--- config.mk ---
export PLATFORM = ihp-sg13g2
export DESIGN_NAME = psdifir_i2s_tx_flat
export DESIGN_NICKNAME = d
export VERILOG_FILES = /design/src/rtl/psdifir_audio_pkg.sv /design/src/rtl/psdifir_i2s_tx_if.sv /design/src/rtl/psdifir_i2s_clkgen.sv /design/src/rtl/psdifir_i2s_tx.sv /design/src/flat_wrapper.sv
export SDC_FILE = /design/constraint.sdc
export NUM_CORES = 1
export LEC_CHECK = 0
export BUFFER_PORTS_ARGS = -buffer_cell sg13g2_buf_2
export CELL_PAD_IN_SITES_DETAIL_PLACEMENT = 1
export CELL_PAD_IN_SITES_GLOBAL_PLACEMENT = 1
export CORE_UTILIZATION = 49
export DETAILED_ROUTE_END_ITERATION = 16
export GPL_TIMING_DRIVEN = 0
export PLACE_DENSITY_LB_ADDON = 0.1
export SETUP_SLACK_MARGIN = 0.1
export SKIP_CTS_REPAIR_TIMING = 1
export SYNTH_ARGS = -nofsm -noshare
export SYNTH_HDL_FRONTEND = slang
export SYNTH_SLANG_ARGS = --single-unit
--- constraint.sdc ---
create_clock -name clockext100MHz -period 1.5 [get_ports clockext100MHz]
set_input_delay 0.075 -clock clockext100MHz [delete_from_list [all_inputs] [get_ports clockext100MHz]]
set_output_delay 0.075 -clock clockext100MHz [all_outputs]
set_load 0.02 [all_outputs]
--- src/rtl/psdifir_audio_pkg.sv ---
// Shared constants and small types for the PSD FIR audio output path.
// Sizes the I2S frame and names the two channel slots.
package psdifir_audio_pkg;

    localparam int AUDIO_W       = 18;
    localparam int BCLK_HALF_DEF = 16;
    localparam int SLOT_W_DEF    = 32;
    localparam int DATA_START    = 1;   // I2S: MSB one bclk after the word-select edge

    typedef enum logic {
        SLOT_LEFT  = 1'b0,
        SLOT_RIGHT = 1'b1
    } slot_e;

    function automatic int frame_bits(input int slot_w);
        return 2 * slot_w;
    endfunction

    localparam int FRAME_BITS_DEF = frame_bits(SLOT_W_DEF);

endpackage

--- src/rtl/psdifir_i2s_tx_if.sv ---
// Sample-pair input and I2S/status outputs of the audio transmitter.
// The slave side is the transmitter; the master side feeds samples and watches the pins.
interface psdifir_i2s_tx_if
    import psdifir_audio_pkg::*;
#(
    parameter int DATA_W = AUDIO_W
) ();

    logic              datain_ready;
    logic [DATA_W-1:0] left_in;
    logic [DATA_W-1:0] right_in;
    logic              i2s_bclk;
    logic              i2s_lrclk;
    logic              i2s_sdata;
    logic              frame_start;
    logic              underrun;
    logic              overrun;

    modport master (
        output datain_ready, left_in, right_in,
        input  i2s_bclk, i2s_lrclk, i2s_sdata, frame_start, underrun, overrun
    );

    modport slave (
        input  datain_ready, left_in, right_in,
        output i2s_bclk, i2s_lrclk, i2s_sdata, frame_start, underrun, overrun
    );

endinterface

--- src/rtl/psdifir_i2s_clkgen.sv ---
// Bit-clock divider and frame bit counter for the I2S transmitter.
// Strobes mark the falling bclk edge and the falling edge that starts a new frame.
module psdifir_i2s_clkgen
    import psdifir_audio_pkg::*;
#(
    parameter int BCLK_HALF = BCLK_HALF_DEF,
    parameter int SLOT_W    = SLOT_W_DEF
) (
    input  logic                              clk,
    input  logic                              rst_n,
    output logic                              i2s_bclk,
    output logic                              i2s_lrclk,
    output logic [$clog2(2*SLOT_W)-1:0]       bitcnt,
    output logic                              bclk_fall,
    output logic                              frame_tick
);

    localparam int FRAME_BITS = frame_bits(SLOT_W);
    localparam int CNT_W      = $clog2(FRAME_BITS);
    localparam int DIV_W      = (BCLK_HALF > 1) ? $clog2(BCLK_HALF) : 1;

    localparam logic [DIV_W-1:0] DIV_LAST = DIV_W'(BCLK_HALF - 1);
    localparam logic [CNT_W-1:0] BIT_LAST = CNT_W'(FRAME_BITS - 1);

    logic [DIV_W-1:0] div_cnt;
    logic             div_tc;
    logic [CNT_W-1:0] bitcnt_nxt;

    assign div_tc     = (div_cnt == DIV_LAST);
    assign bclk_fall  = div_tc & i2s_bclk;
    assign frame_tick = bclk_fall & (bitcnt == BIT_LAST);
    assign bitcnt_nxt = (bitcnt == BIT_LAST) ? '0 : bitcnt + 1'b1;

    // Word select is its own register so it reads 0 in reset while bitcnt sits at its last value.
    // NOTE: sequential state uses non-blocking assignments so every register samples pre-edge values.
    always_ff @(posedge clk or negedge rst_n) begin
        if (!rst_n) begin
            div_cnt   <= '0;
            i2s_bclk  <= 1'b0;
            i2s_lrclk <= 1'b0;
            bitcnt    <= BIT_LAST;
        end else begin
            if (div_tc) begin
                div_cnt  <= '0;
                i2s_bclk <= ~i2s_bclk;
            end else begin
                div_cnt  <= div_cnt + 1'b1;
            end
            if (bclk_fall) begin
                bitcnt    <= bitcnt_nxt;
                i2s_lrclk <= bitcnt_nxt[CNT_W-1];
            end
        end
    end

endmodule

--- src/rtl/psdifir_i2s_tx.sv ---
// I2S transmitter: one-deep holding buffer for the filtered stereo pair,
// frame-aligned capture into the transmit registers, and MSB-first serial data.
module psdifir_i2s_tx
    import psdifir_audio_pkg::*;
#(
    parameter int DATA_W    = AUDIO_W,
    parameter int BCLK_HALF = BCLK_HALF_DEF,
    parameter int SLOT_W    = SLOT_W_DEF
) (
    input  logic                  clockext100MHz,
    input  logic                  reset,
    psdifir_i2s_tx_if.slave       bus
);

    localparam int FRAME_BITS = frame_bits(SLOT_W);
    localparam int CNT_W      = $clog2(FRAME_BITS);
    localparam int POS_W      = CNT_W - 1;
    localparam int IDX_W      = $clog2(DATA_W);

    localparam logic [CNT_W-1:0] BIT_LAST  = CNT_W'(FRAME_BITS - 1);
    localparam logic [POS_W-1:0] POS_FIRST = POS_W'(DATA_START);
    localparam logic [POS_W-1:0] POS_LAST  = POS_W'(DATA_W);

    if (DATA_W >= SLOT_W) begin : g_width_check
        $error("psdifir_i2s_tx: DATA_W must be smaller than SLOT_W");
    end

    logic [CNT_W-1:0]  bitcnt;
    logic [CNT_W-1:0]  bitcnt_nxt;
    logic              bclk_fall;
    logic              frame_tick;

    logic [DATA_W-1:0] left_hold;
    logic [DATA_W-1:0] right_hold;
    logic              hold_valid;
    logic [DATA_W-1:0] left_sh;
    logic [DATA_W-1:0] right_sh;

    logic              sdata;
    logic              frame_start;
    logic              underrun;
    logic              overrun;

    slot_e             slot;
    logic [POS_W-1:0]  pos;
    logic [IDX_W-1:0]  idx;
    logic [DATA_W-1:0] sample;
    logic              sdata_nxt;

    psdifir_i2s_clkgen #(
        .BCLK_HALF (BCLK_HALF),
        .SLOT_W    (SLOT_W)
    ) u_clkgen (
        .clk        (clockext100MHz),
        .rst_n      (reset),
        .i2s_bclk   (bus.i2s_bclk),
        .i2s_lrclk  (bus.i2s_lrclk),
        .bitcnt     (bitcnt),
        .bclk_fall  (bclk_fall),
        .frame_tick (frame_tick)
    );

    // Data is chosen from the bit position the counter moves to on this falling edge.
    always_comb begin
        bitcnt_nxt = (bitcnt == BIT_LAST) ? '0 : bitcnt + 1'b1;
        slot       = slot_e'(bitcnt_nxt[CNT_W-1]);
        pos        = bitcnt_nxt[POS_W-1:0];
        sample     = (slot == SLOT_RIGHT) ? right_sh : left_sh;
        idx        = IDX_W'(POS_LAST - pos);
        sdata_nxt  = 1'b0;
        if (pos >= POS_FIRST && pos <= POS_LAST) begin
            sdata_nxt = sample[idx];
        end
    end

    // NOTE: the sample registers are ordinary flops, not a memory array, so they are reset like any other state.
    always_ff @(posedge clockext100MHz or negedge reset) begin
        if (!reset) begin
            left_hold   <= '0;
            right_hold  <= '0;
            hold_valid  <= 1'b0;
            left_sh     <= '0;
            right_sh    <= '0;
            sdata       <= 1'b0;
            frame_start <= 1'b0;
            underrun    <= 1'b0;
            overrun     <= 1'b0;
        end else begin
            frame_start <= frame_tick;
            underrun    <= frame_tick & ~hold_valid;
            overrun     <= bus.datain_ready & hold_valid & ~frame_tick;

            // An empty buffer at frame start leaves the transmit registers alone, resending the last pair.
            if (frame_tick && hold_valid) begin
                left_sh  <= left_hold;
                right_sh <= right_hold;
            end

            if (bus.datain_ready) begin
                left_hold  <= bus.left_in;
                right_hold <= bus.right_in;
                hold_valid <= 1'b1;
            end else if (frame_tick) begin
                hold_valid <= 1'b0;
            end

            if (bclk_fall) begin
                sdata <= sdata_nxt;
            end
        end
    end

    assign bus.i2s_sdata   = sdata;
    assign bus.frame_start = frame_start;
    assign bus.underrun    = underrun;
    assign bus.overrun     = overrun;

endmodule

--- src/flat_wrapper.sv ---
// flat-port wrapper written by rule: the top's interface ports become plain ports
module psdifir_i2s_tx_flat import psdifir_audio_pkg::*;
#(
    parameter int DATA_W    = AUDIO_W,
    parameter int BCLK_HALF = BCLK_HALF_DEF,
    parameter int SLOT_W    = SLOT_W_DEF
)
  (clockext100MHz, reset, bus_datain_ready, bus_left_in, bus_right_in, bus_i2s_bclk, bus_i2s_lrclk, bus_i2s_sdata, bus_frame_start, bus_underrun, bus_overrun);
  psdifir_i2s_tx_if #(.DATA_W(DATA_W)) bus_i ();
  input  logic clockext100MHz;
  input  logic reset;
  input wire logic [$bits(bus_i.datain_ready)-1:0] bus_datain_ready;
  input wire logic [$bits(bus_i.left_in)-1:0] bus_left_in;
  input wire logic [$bits(bus_i.right_in)-1:0] bus_right_in;
  output wire logic [$bits(bus_i.i2s_bclk)-1:0] bus_i2s_bclk;
  output wire logic [$bits(bus_i.i2s_lrclk)-1:0] bus_i2s_lrclk;
  output wire logic [$bits(bus_i.i2s_sdata)-1:0] bus_i2s_sdata;
  output wire logic [$bits(bus_i.frame_start)-1:0] bus_frame_start;
  output wire logic [$bits(bus_i.underrun)-1:0] bus_underrun;
  output wire logic [$bits(bus_i.overrun)-1:0] bus_overrun;
  assign bus_i.datain_ready = bus_datain_ready;
  assign bus_i.left_in = bus_left_in;
  assign bus_i.right_in = bus_right_in;
  assign bus_i2s_bclk = bus_i.i2s_bclk;
  assign bus_i2s_lrclk = bus_i.i2s_lrclk;
  assign bus_i2s_sdata = bus_i.i2s_sdata;
  assign bus_frame_start = bus_i.frame_start;
  assign bus_underrun = bus_i.underrun;
  assign bus_overrun = bus_i.overrun;
  psdifir_i2s_tx #(.DATA_W(DATA_W), .BCLK_HALF(BCLK_HALF), .SLOT_W(SLOT_W)) u_core (.clockext100MHz(clockext100MHz), .reset(reset), .bus(bus_i));
endmodule
Word level (Yosys, flattened, before mapping)
Cells that the tools add are included.
{ "word_totals": {"ff_bits": 89, "inputBits": 39, "output_inout_bits": 6} }
{ "classes": {"add_sub_neg": 3, "order_cmp": 3, "n_eq_ne": 2, "n_mux": 8, "bitwise": 8, "n_reduce_logical": 3} }
{ "op_table": {"columns": ["op", "count"], "rows": [
  ["$mux 18", 1],
  ["$add 6x1->6 const B", 1],
  ["$eq 6x6->1 const B", 1],
  ["$lt 5x6->1 const B", 1],
  ["$mux 6", 1],
  ["$and 1x1->1", 5],
  ["$bmux 1 s5", 1],
  ["$ge 5x1->1 const B", 1],
  ["$le 5x5->1 const B", 1],
  ["$sub 5x5->5 const A", 1],
  ["$add 4x1->4 const B", 1],
  ["$eq 4x4->1 const B", 1],
  ["$mux 1", 4],
  ["$mux 4", 1],
  ["$not 1->1", 3],
  ["$logic_and 1x1->1", 2],
  ["$reduce_bool 2->1", 1]
]} }

Logic depth before layout (Yosys ltp)
Gate-level depths: netlist of the first run.
{ "logic_depth": {"word_depth": 6, "ltp_mapped": 9, "depth_no_buf": 7} }

Cells and area by module
Synthesis of the first run repeated with hierarchy kept, for this count alone.
{ "unflattened": {"hier_cells": 302, "area_unflattened_um2": 7096.0} }
{ "by_module_without_submodules": {"columns": ["module", "instances", "cells_per_inst", "area_each_um2", "seq_area_each_um2"], "rows": [
  ["psdifir_i2s_tx", 1, 254, 6136.2, 3772.1],
  ["psdifir_i2s_clkgen", 1, 48, 959.8, 587.9]
]} }

Worst setup path after synthesis of the first run
OpenSTA, ideal clock, no wires.
{ "synth_path": {"path_type": "reg2reg", "start": "register u_core.u_clkgen.bitcnt[2]", "end": "register u_core.sdata (netlist: u_core.bus.i2s_sdata)", "setup_ps": 130, "arrival_time_ps": 1145, "t_required_ps": 1370, "path_slack_ps": 225, "path_stages_with_launch": 8, "synth_period_minus_slack_ps": 1275, "path_cell_list": "dfrbpq_1 buf_8 or3_2 xor2_1 mux2_1 a21o_1 a221oi_1 a22oi_1"} }
{ "synth_between": {"elab_chain_cells": 6, "word_cells_on_any_way": 11, "cone_classes": "add/sub: 2; order compare: 2; eq/ne: 1; mux: 5; reduce/logical: 1"} }
{ "synth_lines": {"columns": ["element", "line", "source"], "rows": [
  ["start: declaration", "psdifir_i2s_clkgen.sv:13", "output logic [$clog2(2*SLOT_W)-1:0] bitcnt,"],
  ["start signal: assignment", "psdifir_i2s_clkgen.sv:50", "bitcnt <= bitcnt_nxt;"],
  ["$add 6x1->6 / $eq 6x6->1 (equally long branches)", "psdifir_i2s_tx.sv:65", "bitcnt_nxt = (bitcnt == BIT_LAST) ? '0 : bitcnt + 1'b1;"],
  ["$mux 6 *", "psdifir_i2s_tx.sv:65", null],
  ["$sub 5x5->5 / $mux 18 (equally long branches)", "psdifir_i2s_tx.sv:69, psdifir_i2s_tx.sv:68", null],
  ["$bmux 1 s5", "psdifir_i2s_tx.sv:72", "sdata_nxt = sample[idx];"],
  ["$mux 1 (not written as such)", "psdifir_i2s_tx.sv:72", null],
  ["$mux 1 *", "psdifir_i2s_tx.sv:71", "if (pos >= POS_FIRST && pos <= POS_LAST) begin"],
  ["end signal: assignment", "psdifir_i2s_tx.sv:108", "sdata <= sdata_nxt;"],
  ["end: declaration", "psdifir_i2s_tx.sv:39", "logic sdata;"]
]} }
Every way passes the cells marked *; elsewhere a longest branch is shown, timed or not. The select of a mux whose other input is x is not followed.
A chain may end at the register's enable or synchronous reset.

Final worst setup path of the first run
{ "layout_path": {"start": "register u_core.u_clkgen.div_cnt[1]", "end": "register u_core.u_clkgen.div_cnt[1]"} }
{ "layout_between": {"elab_chain_cells": 2, "word_cells_on_any_way": 3, "cone_classes": "add/sub: 1; eq/ne: 1; mux: 1"} }
{ "layout_lines": {"columns": ["element", "line", "source"], "rows": [
  ["start: declaration", "psdifir_i2s_clkgen.sv:25", "logic [DIV_W-1:0] div_cnt;"],
  ["start signal: assignment", "psdifir_i2s_clkgen.sv:47", "div_cnt <= div_cnt + 1'b1;"],
  ["$add 4x1->4 / $eq 4x4->1 (equally long branches)", "psdifir_i2s_clkgen.sv:47, psdifir_i2s_clkgen.sv:29", null],
  ["$mux 4 *", "psdifir_i2s_clkgen.sv:43", "if (div_tc) begin"]
]} }
Every way passes the cells marked *; elsewhere a longest branch is shown, timed or not.

==> impl_metrics.env, run 1 <==
export IMPL_status="finished, violations left"
export IMPL_violations="fanout limit"
export IMPL_worst_path_buf_inv=15
export IMPL_max_freq_mhz=687
export IMPL_layout_common_cells="85 x mux2_1, 82 x dfrbpq_1, 58 x buf_1, 49 x buf_2, 40 x dlygate4sd3_1"
export IMPL_critPathLaunchType="register"
export IMPL_pin_count=45
export IMPL_core_area_um2=14000
export IMPL_power_density_nw_per_um2=555
export IMPL_antenna_found_initial=0
export IMPL_holdCritPathClass="in -> async"
export IMPL_grt_pass1_wl_um=17700
export IMPL_synthesis_area_um2=7080
export IMPL_crit_path_end_kind="register"
export IMPL_drt_wl_total_um=12500
export IMPL_fin_cells=440
export IMPL_fin_ws_ns=0.0451
export IMPL_slowest_stage="dfrbpq_2"
export IMPL_clk_pin_slew_worst_paths_ns=0.04
export IMPL_die_width_um=155
export IMPL_cts_tree="built"
export IMPL_fin_skew_ns=0.00709
export IMPL_layout_commonest_cell="mux2_1"
export IMPL_drv_fanout=1
export IMPL_synth_nets=306
export IMPL_tapCellCount=0
export IMPL_cap_violations=0
export IMPL_clk_path_buf_depth=2
export IMPL_start_util_pct=50.5
export IMPL_cp_arrival_ns=1.67
export IMPL_insertedDiodeCount=0
export IMPL_crit_family="buffers and inverters"
export IMPL_synth_seq_area_share_pct=61.6
export IMPL_drive_gt1_share_pct=22.5
export IMPL_slew_limit_headroom_pct=89.9
export IMPL_drc=0
export IMPL_yosysUniqueCellTypes=33
export IMPL_crit_type="reg -> reg"
export IMPL_drtIter0Drc=76
export IMPL_p_int_uw=4380
export IMPL_fin_crit_ns=1.45
export IMPL_p_switching_uw=757
export IMPL_p_comb_share_pct=6.1
export IMPL_worst_pin_slew_ns=0.253
export IMPL_p_leak_uw=0.341
export IMPL_slowest_delay_ns=0.20
export IMPL_grt_usage_pct=6.77
export IMPL_finalCritPeriodShare_pct=97.0
export IMPL_root_buffer="buf_4"
export IMPL_pwr_share_clk_pct=27.5
export IMPL_cp_cell_sequence="buf_1 -> buf_1 -> buf_1 -> buf_1 -> buf_1 -> buf_1 -> buf_1 -> buf_1 -> buf_1 -> buf_1 -> buf_1 -> buf_1 -> buf_1 -> buf_1 -> buf_1 -> xor2_1"
export IMPL_switching_share_pct=14.7
export IMPL_port_buffers=43
export IMPL_slew_viol_final=0
export IMPL_setup_violations=0
export IMPL_dp_slack_ns=-0.482
export IMPL_final_util_pct=66.1
export IMPL_grt_pass1_vias=2628
export IMPL_synth_top_area_cell="dfrbpq_1"
export IMPL_timing_hold_ws_ns=0.195
export IMPL_seqPwrFrac_pct=66.4
export IMPL_via_count=2528
export IMPL_ir_worst_vdd_mv=10.0
export IMPL_nets=474
export IMPL_grt_ovfl_total=0
export IMPL_fp_dieH_um=155
export IMPL_hold_viol=0
export IMPL_numCtsBuffers=17
export IMPL_h_tree_depth=4
export IMPL_synth_top_area_share_pct=61.6
export IMPL_cp_max_fo=4
export IMPL_cp_required_ns=1.72
export IMPL_rsz0062_at_grt="true"
export IMPL_synth_avg_cell_area_um2=26.5
export IMPL_wl_per_cell_um=28.4
export IMPL_total_power_uw=5130
export IMPL_syn_to_final_growth_pct=30.8
export IMPL_grt_max_degree=17
export IMPL_die_area_um2=24100
export IMPL_clock_sinks=89
export IMPL_via_per_inst=5.75
export IMPL_synth_seq_cells=89
export IMPL_postSynthCellCount=267
export IMPL_placedCellCount=340
export IMPL_clk_latency_ns=0.34
export IMPL_yosysWarnings=1
export IMPL_gp_congestion=0.474
export IMPL_synth_area_leaders="dfrbpq_1 62%, mux2_1 22%, buf_16 1.9%"
export IMPL_hpwl_um=8520
export IMPL_cpMostUsedCell="buf_1"
export IMPL_ant_nets=0
export IMPL_fp_row_count=31
export IMPL_dr_pass1_iters=4
==> synth_stat cells, drive strengths merged <==
cell type	n
xnor2	5
dfrbpq	89
a21o	4
nand2b	6
mux4	2
o21ai	6
xor2	8
a221oi	2
and4	2
nand2	9
a21oi	2
mux2	85
nor3	3
a22oi	3
nor2	9
nand3	1
or2	2
nor4	2
and3	1
buf	14
inv	4
nand3b	1
nor2b	4
or3	3
==> state kept, by name, summed over array words and instances, names as in the netlist <==
signal,count
u_core.bus.frame_start,1
u_core.left_hold,18
u_core.hold_valid,1
u_core.bus.underrun,1
u_core.u_clkgen.div_cnt,4
u_core.right_hold,18
u_core.u_clkgen.bitcnt,6
u_core.bus.i2s_sdata,1
u_core.bus.overrun,1
u_core.left_sh,18
u_core.u_clkgen.i2s_lrclk,1
u_core.u_clkgen.i2s_bclk,1
u_core.right_sh,18
==> worst reg2reg max path: cells and delay by family (launching register included) <==
kind / cells / stage delay [ns]
buf+inv: 15 / 1.03
flops: 1 / 0.20
xor+xnor: 1 / 0.09
==> cell type report <==
| class | count | area, um2 |
|---|---|---|
| plain buffers | 14 | 287 |
| clock buffers | 17 | 392 |
| clock inverters | 7 | 38.1 |
| fillers | 755 | 4750 |
| inverters | 4 | 27.2 |
| multi-input cells | 160 | 2420 |
| flip-flops and latches | 89 | 4370 |
| repair buffers | 149 | 1720 |
==> power groups by stage <==
stage	sequential, uW	clock, uW	combinational [uW]
after floorplan	3410	0	148
after global placement	3440	0	222
after detailed placement	3440	0	243
after CTS	3410	1440	245
after global routing	3430	1530	342
final	3410	1410	313
==> worst paths after layout <==
check                        cells past startpoint                  startpoint  slack [ns]                    endpoint
setup / recovery                                16  u_core.u_clkgen.div_cnt[1]        0.05  u_core.u_clkgen.div_cnt[1]
hold / removal                                   3                       reset        0.19          u_core.left_sh[10]
setup reg to reg                                16  u_core.u_clkgen.div_cnt[1]        0.05  u_core.u_clkgen.div_cnt[1]
hold reg to reg                                  2   u_core.u_clkgen.i2s_lrclk        0.28   u_core.u_clkgen.i2s_lrclk
max in group asynchronous                        4                       reset        0.90           u_core.left_sh[0]
min in group clockext100MHz                      3            bus_datain_ready        0.20        u_core.right_hold[0]
==> stage by stage <==
stage	TNS, ns	cell area (um2)
6_report	0	9260
5_1_grt	-0.0913	9260
4_1_cts	-10.72	8110
3_5_place_dp	-9.63	7680
3_3_place_gp	-0.0105	7470
2_1_floorplan	0	7080
==> metal layers <==
layer	wire, um	global-route usage, %	vias up
Metal1	-	-	1362
Metal2	6930	16.1	1152
Metal3	5500	11.5	14
Metal4	77	0	0
Metal5	0	0	-
==> kinds of logic (layout without fill, tap and decap cells) <==
group,Yosys count,count (layout),share of synthesized area [%]
AOI/OAI and AO/OA,17,17,2.61
xor gates and xnor gates,13,13,2.67
buffers and inverters,18,191,4.41
DFF,89,89,61.6
muxes,87,87,22.9
and+or+nand+nor,43,43,5.82
Power figures use the tool's default switching activity.
==> run 2, diff against run 1 <==
- CORE_UTILIZATION: 49 -> 51
- CTS_BUF_LIST: unset -> sg13g2_buf_2 sg13g2_buf_4 sg13g2_buf_8
- TNS_END_PERCENT: unset -> 1
==> run 2 against run 1 <==
The run still ends with fanout limit unresolved. Non-clock buffer count shrank 16. Register-to-register slack gained 0.08 ns. Sequential power is essentially flat. Sequential share of layout area grew 0.68 points. Core utilization grew 2.5 points. Cell area shrank 1.5%. Global-route usage grew 0.20 points. Maximum frequency grew 6.1%. Routed wire length grew 3.5%. Worst hold slack lost 0.19 ns. Combinational power is essentially flat. First-iteration DRC count shrank 7.9%.
==> impl_metrics.env, run 2 (same netlist as run 1, synthesis figures left out) <==
export IMPL_fp_dieH_um=153
export IMPL_dr_max_layer_used="Metal4"
export IMPL_wl_metal2_um=7310
export IMPL_drc=0
export IMPL_worst_path_buf_inv=3
export IMPL_clk_latency_ns=0.34
export IMPL_rr_worst_depth=9
export IMPL_power_density_nw_per_um2=565
export IMPL_wl_per_cell_um=30.5
export IMPL_core_area_um2=13300
export IMPL_wl_metal4_um=48
export IMPL_cts_tree="built"
export IMPL_fp_row_count=30
export IMPL_finalCritPeriodShare_pct=91.4
export IMPL_clock_sinks=89
export IMPL_setup_violations=0
export IMPL_rsz0062_at_grt="true"
export IMPL_nets=458
export IMPL_hpwl_um=8540
export IMPL_antenna_found_initial=0
export IMPL_gp_congestion=0.470
export IMPL_grt_pass1_vias=2612
export IMPL_slew_limit_headroom_pct=89.2
export IMPL_slowest_delay_ns=0.20
export IMPL_numCtsBuffers=17
export IMPL_fin_crit_ns=1.37
export IMPL_placed_cell_area_um2=7680
export IMPL_drive_gt1_share_pct=21.9
export IMPL_crit_type="reg -> reg"
export IMPL_post_route_cell_area_um2=9110
export IMPL_total_power_uw=5150
export IMPL_grt_ovfl_total=0
export IMPL_drt_wl_total_um=12900
export IMPL_max_freq_mhz=729
export IMPL_holdCritPathClass="in -> reg"
export IMPL_slowest_stage="dfrbpq_1"
export IMPL_worstSetupPathDepth=9
export IMPL_clk_path_buf_depth=2
export IMPL_crit_path_end_kind="register"
export IMPL_ant_nets=0
export IMPL_die_width_um=153
export IMPL_layout_common_cells="85 x mux2_1, 85 x dfrbpq_1, 48 x buf_2, 46 x buf_1, 39 x dlygate4sd3_1"
export IMPL_violations="fanout limit"
export IMPL_drtIter0Drc=70
export IMPL_tapCellCount=0
export IMPL_die_area_um2=23300
export IMPL_clk_pin_slew_worst_paths_ns=0.04
export IMPL_r2r_start="u_core.u_clkgen.bitcnt[2]"
export IMPL_port_buffers=43
export IMPL_critPathLaunchType="register"
export IMPL_grt_max_degree=17
export IMPL_fin_skew_ns=0.00520
export IMPL_h_tree_depth=4
export IMPL_worstHoldStart="bus_datain_ready"
export IMPL_syn_to_final_growth_pct=28.8
export IMPL_cp_cell_sequence="buf_8 -> or3_2 -> xor2_1 -> buf_2 -> buf_1 -> mux2_1 -> a21oi_1 -> or3_1 -> a22oi_1"
export IMPL_wl_metal3_um=5580
export IMPL_cp_arrival_ns=1.58
export IMPL_reg2reg_to="u_core.bus.i2s_sdata"
export IMPL_drv_fanout=1
export IMPL_via_per_inst=5.92
export IMPL_worst_pin_slew_ns=0.270
export IMPL_via_count=2508
export IMPL_grt_pass1_wl_um=17900
export IMPL_p_leak_uw=0.305
export IMPL_dr_pass1_iters=4
export IMPL_root_buffer="buf_4"
export IMPL_cp_required_ns=1.71
export IMPL_insertedDiodeCount=0
export IMPL_slew_viol_final=0
export IMPL_cp_max_fo=4
export IMPL_holdPathStages=2
export IMPL_grt_usage_pct=6.97
export IMPL_ir_worst_vdd_mv=8.44
export IMPL_cap_violations=0
export IMPL_start_util_pct=53.3
export IMPL_r2r_slack_ns=0.13
export IMPL_whs_endpoint="u_core.right_hold[8]"
export IMPL_hold_viol=0
export IMPL_pin_count=45
export IMPL_status="finished, violations left"
export IMPL_crit_family="simple AND/OR/NAND/NOR gates"
run 2: cell type report:
type,instances,area [um2]
fillers,681,4170
repair buffers,133,1590
multi-input cells,160,2420
clock buffers,17,392
plain buffers,14,285
clock inverters,7,38.1
flip-flops and latches,89,4370
inverters,4,27.2
run 2: worst max-delay path by stage:
stage | from | endpoint | slack, ns
after detailed placement | u_core.u_clkgen.div_cnt[0] | u_core.right_sh[7] | -0.53
final | u_core.u_clkgen.bitcnt[2] | u_core.bus.i2s_sdata | 0.13
after floorplan | u_core.u_clkgen.bitcnt[2] | u_core.bus.i2s_sdata | 0.23
after CTS | u_core.u_clkgen.div_cnt[0] | u_core.right_sh[7] | -0.57
after global placement | u_core.u_clkgen.bitcnt[2] | u_core.bus.i2s_sdata | 0.06
after global routing | u_core.u_clkgen.div_cnt[3] | u_core.right_sh[11] | 0.05
run 2: routing by layer:
| metal | track usage, % | up-vias |
|---|---|---|
| Metal1 | - | 1331 |
| Metal2 | 17.5 | 1171 |
| Metal3 | 11.2 | 6 |
| Metal4 | 0 | 0 |
| Metal5 | 0 | - |
run 2: where the power goes:
part           internal [uW]  switching (uW)
Combinational            213             102
Sequential              3340            68.9
Clock                    819             605
run 2: metrics by stage:
stage / setup TNS [ns] / hold WS [ns] / cells / setup slack, ns / util (%)
finish: 0 / 0.00929 / 424 / 0.129 / 68.6
global route: 0 / 0.00334 / 424 / 0.0516 / 68.6
CTS: -15.34 / -0.0902 / 363 / -0.566 / 61.0
detailed placement: -14.27 / 0.265 / 339 / -0.533 / 57.8
global placement: 0 / 0.263 / 310 / 0.0584 / 56.2
floorplan: 0 / 0.172 / 267 / 0.225 / -
==> run 3, diff against run 2 <==
- CELL_PAD_IN_SITES_GLOBAL_PLACEMENT: 1 -> 2
- CORE_MARGIN: unset -> 35
- CORE_UTILIZATION: 51 -> 45
==> run 3 against run 2 <==
The flow still finishes with violations (fanout limit). Global-route usage decreased by 2.6 points. Sequential power about the same. Clock skew increased by 0.0047 ns. Total power decreased by 0.36%. Register-to-register slack about the same. Highest routed layer unchanged. Worst hold slack got worse by 0.0030 ns. Largest cell class unchanged. Combinational power decreased by 2%. Worst setup slack improved by 0.0018 ns. Die area increased by 64%. Critical path depth increased by 3. Largest power group unchanged. Sequential cell count unchanged. Cell area decreased by 1.1%.
==> impl_metrics.env, run 3 (same netlist as run 1, synthesis figures left out) <==
export IMPL_pin_count=45
export IMPL_seqPwrFrac_pct=66.4
export IMPL_p_switching_uw=756
export IMPL_wl_metal2_um=6630
export IMPL_root_buffer="buf_4"
export IMPL_critPathLaunchType="register"
export IMPL_hpwl_um=9410
export IMPL_gp_congestion=0.491
export IMPL_grt_ovfl_total=0
export IMPL_cp_max_fo=8
export IMPL_nets=450
export IMPL_start_util_pct=46.7
export IMPL_pwr_share_clk_pct=27.6
export IMPL_cap_violations=0
export IMPL_dr_pass1_iters=4
export IMPL_grt_pass1_vias=2605
export IMPL_grt_max_degree=17
export IMPL_p_int_uw=4370
export IMPL_fp_dieH_um=195
export IMPL_setup_violations=0
export IMPL_holdPathStages=2
export IMPL_port_buffers=43
export IMPL_via_per_inst=5.83
export IMPL_cp_required_ns=1.72
export IMPL_slew_limit_headroom_pct=89.5
export IMPL_rr_worst_depth=12
export IMPL_drc=0
export IMPL_dr_max_layer_used="Metal4"
export IMPL_ir_worst_vdd_mv=4.32
export IMPL_worst_pin_slew_ns=0.263
export IMPL_fin_crit_ns=1.37
export IMPL_core_area_um2=15200
export IMPL_clock_sinks=89
export IMPL_grt_usage_pct=4.38
export IMPL_syn_to_final_growth_pct=27.4
export IMPL_power_density_nw_per_um2=569
export IMPL_tapCellCount=0
export IMPL_numCtsBuffers=17
export IMPL_clk_latency_ns=0.35
export IMPL_finalCritPeriodShare_pct=91.3
export IMPL_max_freq_mhz=730
export IMPL_violations="fanout limit"
export IMPL_placed_cell_area_um2=7680
export IMPL_p_leak_uw=0.430
export IMPL_crit_path_end_kind="register"
export IMPL_crit_type="reg -> reg"
export IMPL_drt_wl_total_um=12800
export IMPL_die_area_um2=38200
export IMPL_via_count=2427
export IMPL_clk_path_buf_depth=2
export IMPL_slew_viol_final=0
export IMPL_layout_common_cells="85 x mux2_1, 85 x dfrbpq_1, 47 x buf_2, 40 x buf_1, 39 x dlygate4sd3_1"
export IMPL_fp_row_count=32
export IMPL_fin_skew_ns=0.00986
export IMPL_cts_tree="built"
export IMPL_wl_metal4_um=34
export IMPL_rsz0062_at_grt="true"
export IMPL_fill_cells=837
export IMPL_status="finished, violations left"
export IMPL_p_comb_share_pct=6.0
export IMPL_switching_share_pct=14.7
export IMPL_die_width_um=195
export IMPL_drtIter0Drc=75
export IMPL_drv_fanout=1
export IMPL_insertedDiodeCount=0
export IMPL_antenna_found_initial=0
export IMPL_h_tree_depth=4
export IMPL_clk_pin_slew_worst_paths_ns=0.04
export IMPL_hold_viol=0
export IMPL_wl_metal3_um=6130
export IMPL_ant_nets=0
export IMPL_holdCritPathClass="in -> reg"
export IMPL_post_route_cell_area_um2=9020
export IMPL_total_power_uw=5130
export IMPL_drive_gt1_share_pct=21.9
export IMPL_grt_pass1_wl_um=18500
export IMPL_cp_arrival_ns=1.59
export IMPL_wl_per_cell_um=30.8
run 3: changes by cell type in the layout (fill, tap and decap cells not counted), sizes merged:
cell / change
buf: -8
run 3: stage by stage:
step	hold slack [ns]	setup TNS, ns	cells	setup slack, ns	utilization, %
after CTS	-0.0960	-10.73	364	-0.498	53.5
final	0.00626	0	416	0.131	59.5
after detailed placement	0.265	-10.34	340	-0.492	50.7
after global placement	0.263	0	310	0.0394	49.3
after floorplan	0.172	0	267	0.225	-
after global routing	-0.00116	0	416	0.0407	59.5
run 3: worst paths after layout:
| kind | to | slack, ns | startpoint |
|---|---|---|---|
| worst max-delay path | u_core.right_sh[5] | 0.13 | u_core.u_clkgen.div_cnt[3] |
| max in group asynchronous | u_core.left_hold[13] | 0.99 | reset |
| min in group asynchronous | u_core.bus.i2s_sdata | 0.18 | reset |
| worst max register to register | u_core.right_sh[5] | 0.13 | u_core.u_clkgen.div_cnt[3] |
| worst min-delay path | u_core.right_hold[9] | 0.006 | bus_datain_ready |
| worst min register to register | u_core.u_clkgen.i2s_lrclk | 0.29 | u_core.u_clkgen.i2s_lrclk |
run 3: worst max-delay path: stages (launching register included):
cell	delay, ns
dfrbpq_2	0.19
and4_1	0.18
nand2_2	0.08
buf_8	0.09
nor2_2	0.07
nand2_2	0.09
inv_4	0.03
nand2_2	0.05
buf_8	0.09
buf_16	0.08
buf_16	0.07
buf_16	0.07
mux2_1	0.13
run 3: final cells by class:
class                      count  area, um2  share of cell area [%]
clock buffer                  17        392                    4.35
sequential                    89       4370                    48.4
inverter                       4       27.2                   0.302
timing repair buffer         125       1490                    16.5
multi-input combinational    160       2420                    26.8
buffer                        14        285                    3.16
clock inverter                 7       38.1                   0.423
run 3: metal layers:
layer	track usage, %	up-vias
Metal5	0	-
Metal4	0	0
Metal1	-	1315
Metal2	9.80	1104
Metal3	7.88	8
run 3: power by group through the flow:
stage	Clock (uW)	Combinational, uW	Sequential (uW)
after CTS	1450	245	3410
final	1420	308	3410
after floorplan	0	148	3410
after global placement	0	223	3440
after global routing	1540	335	3420
after detailed placement	0	244	3440
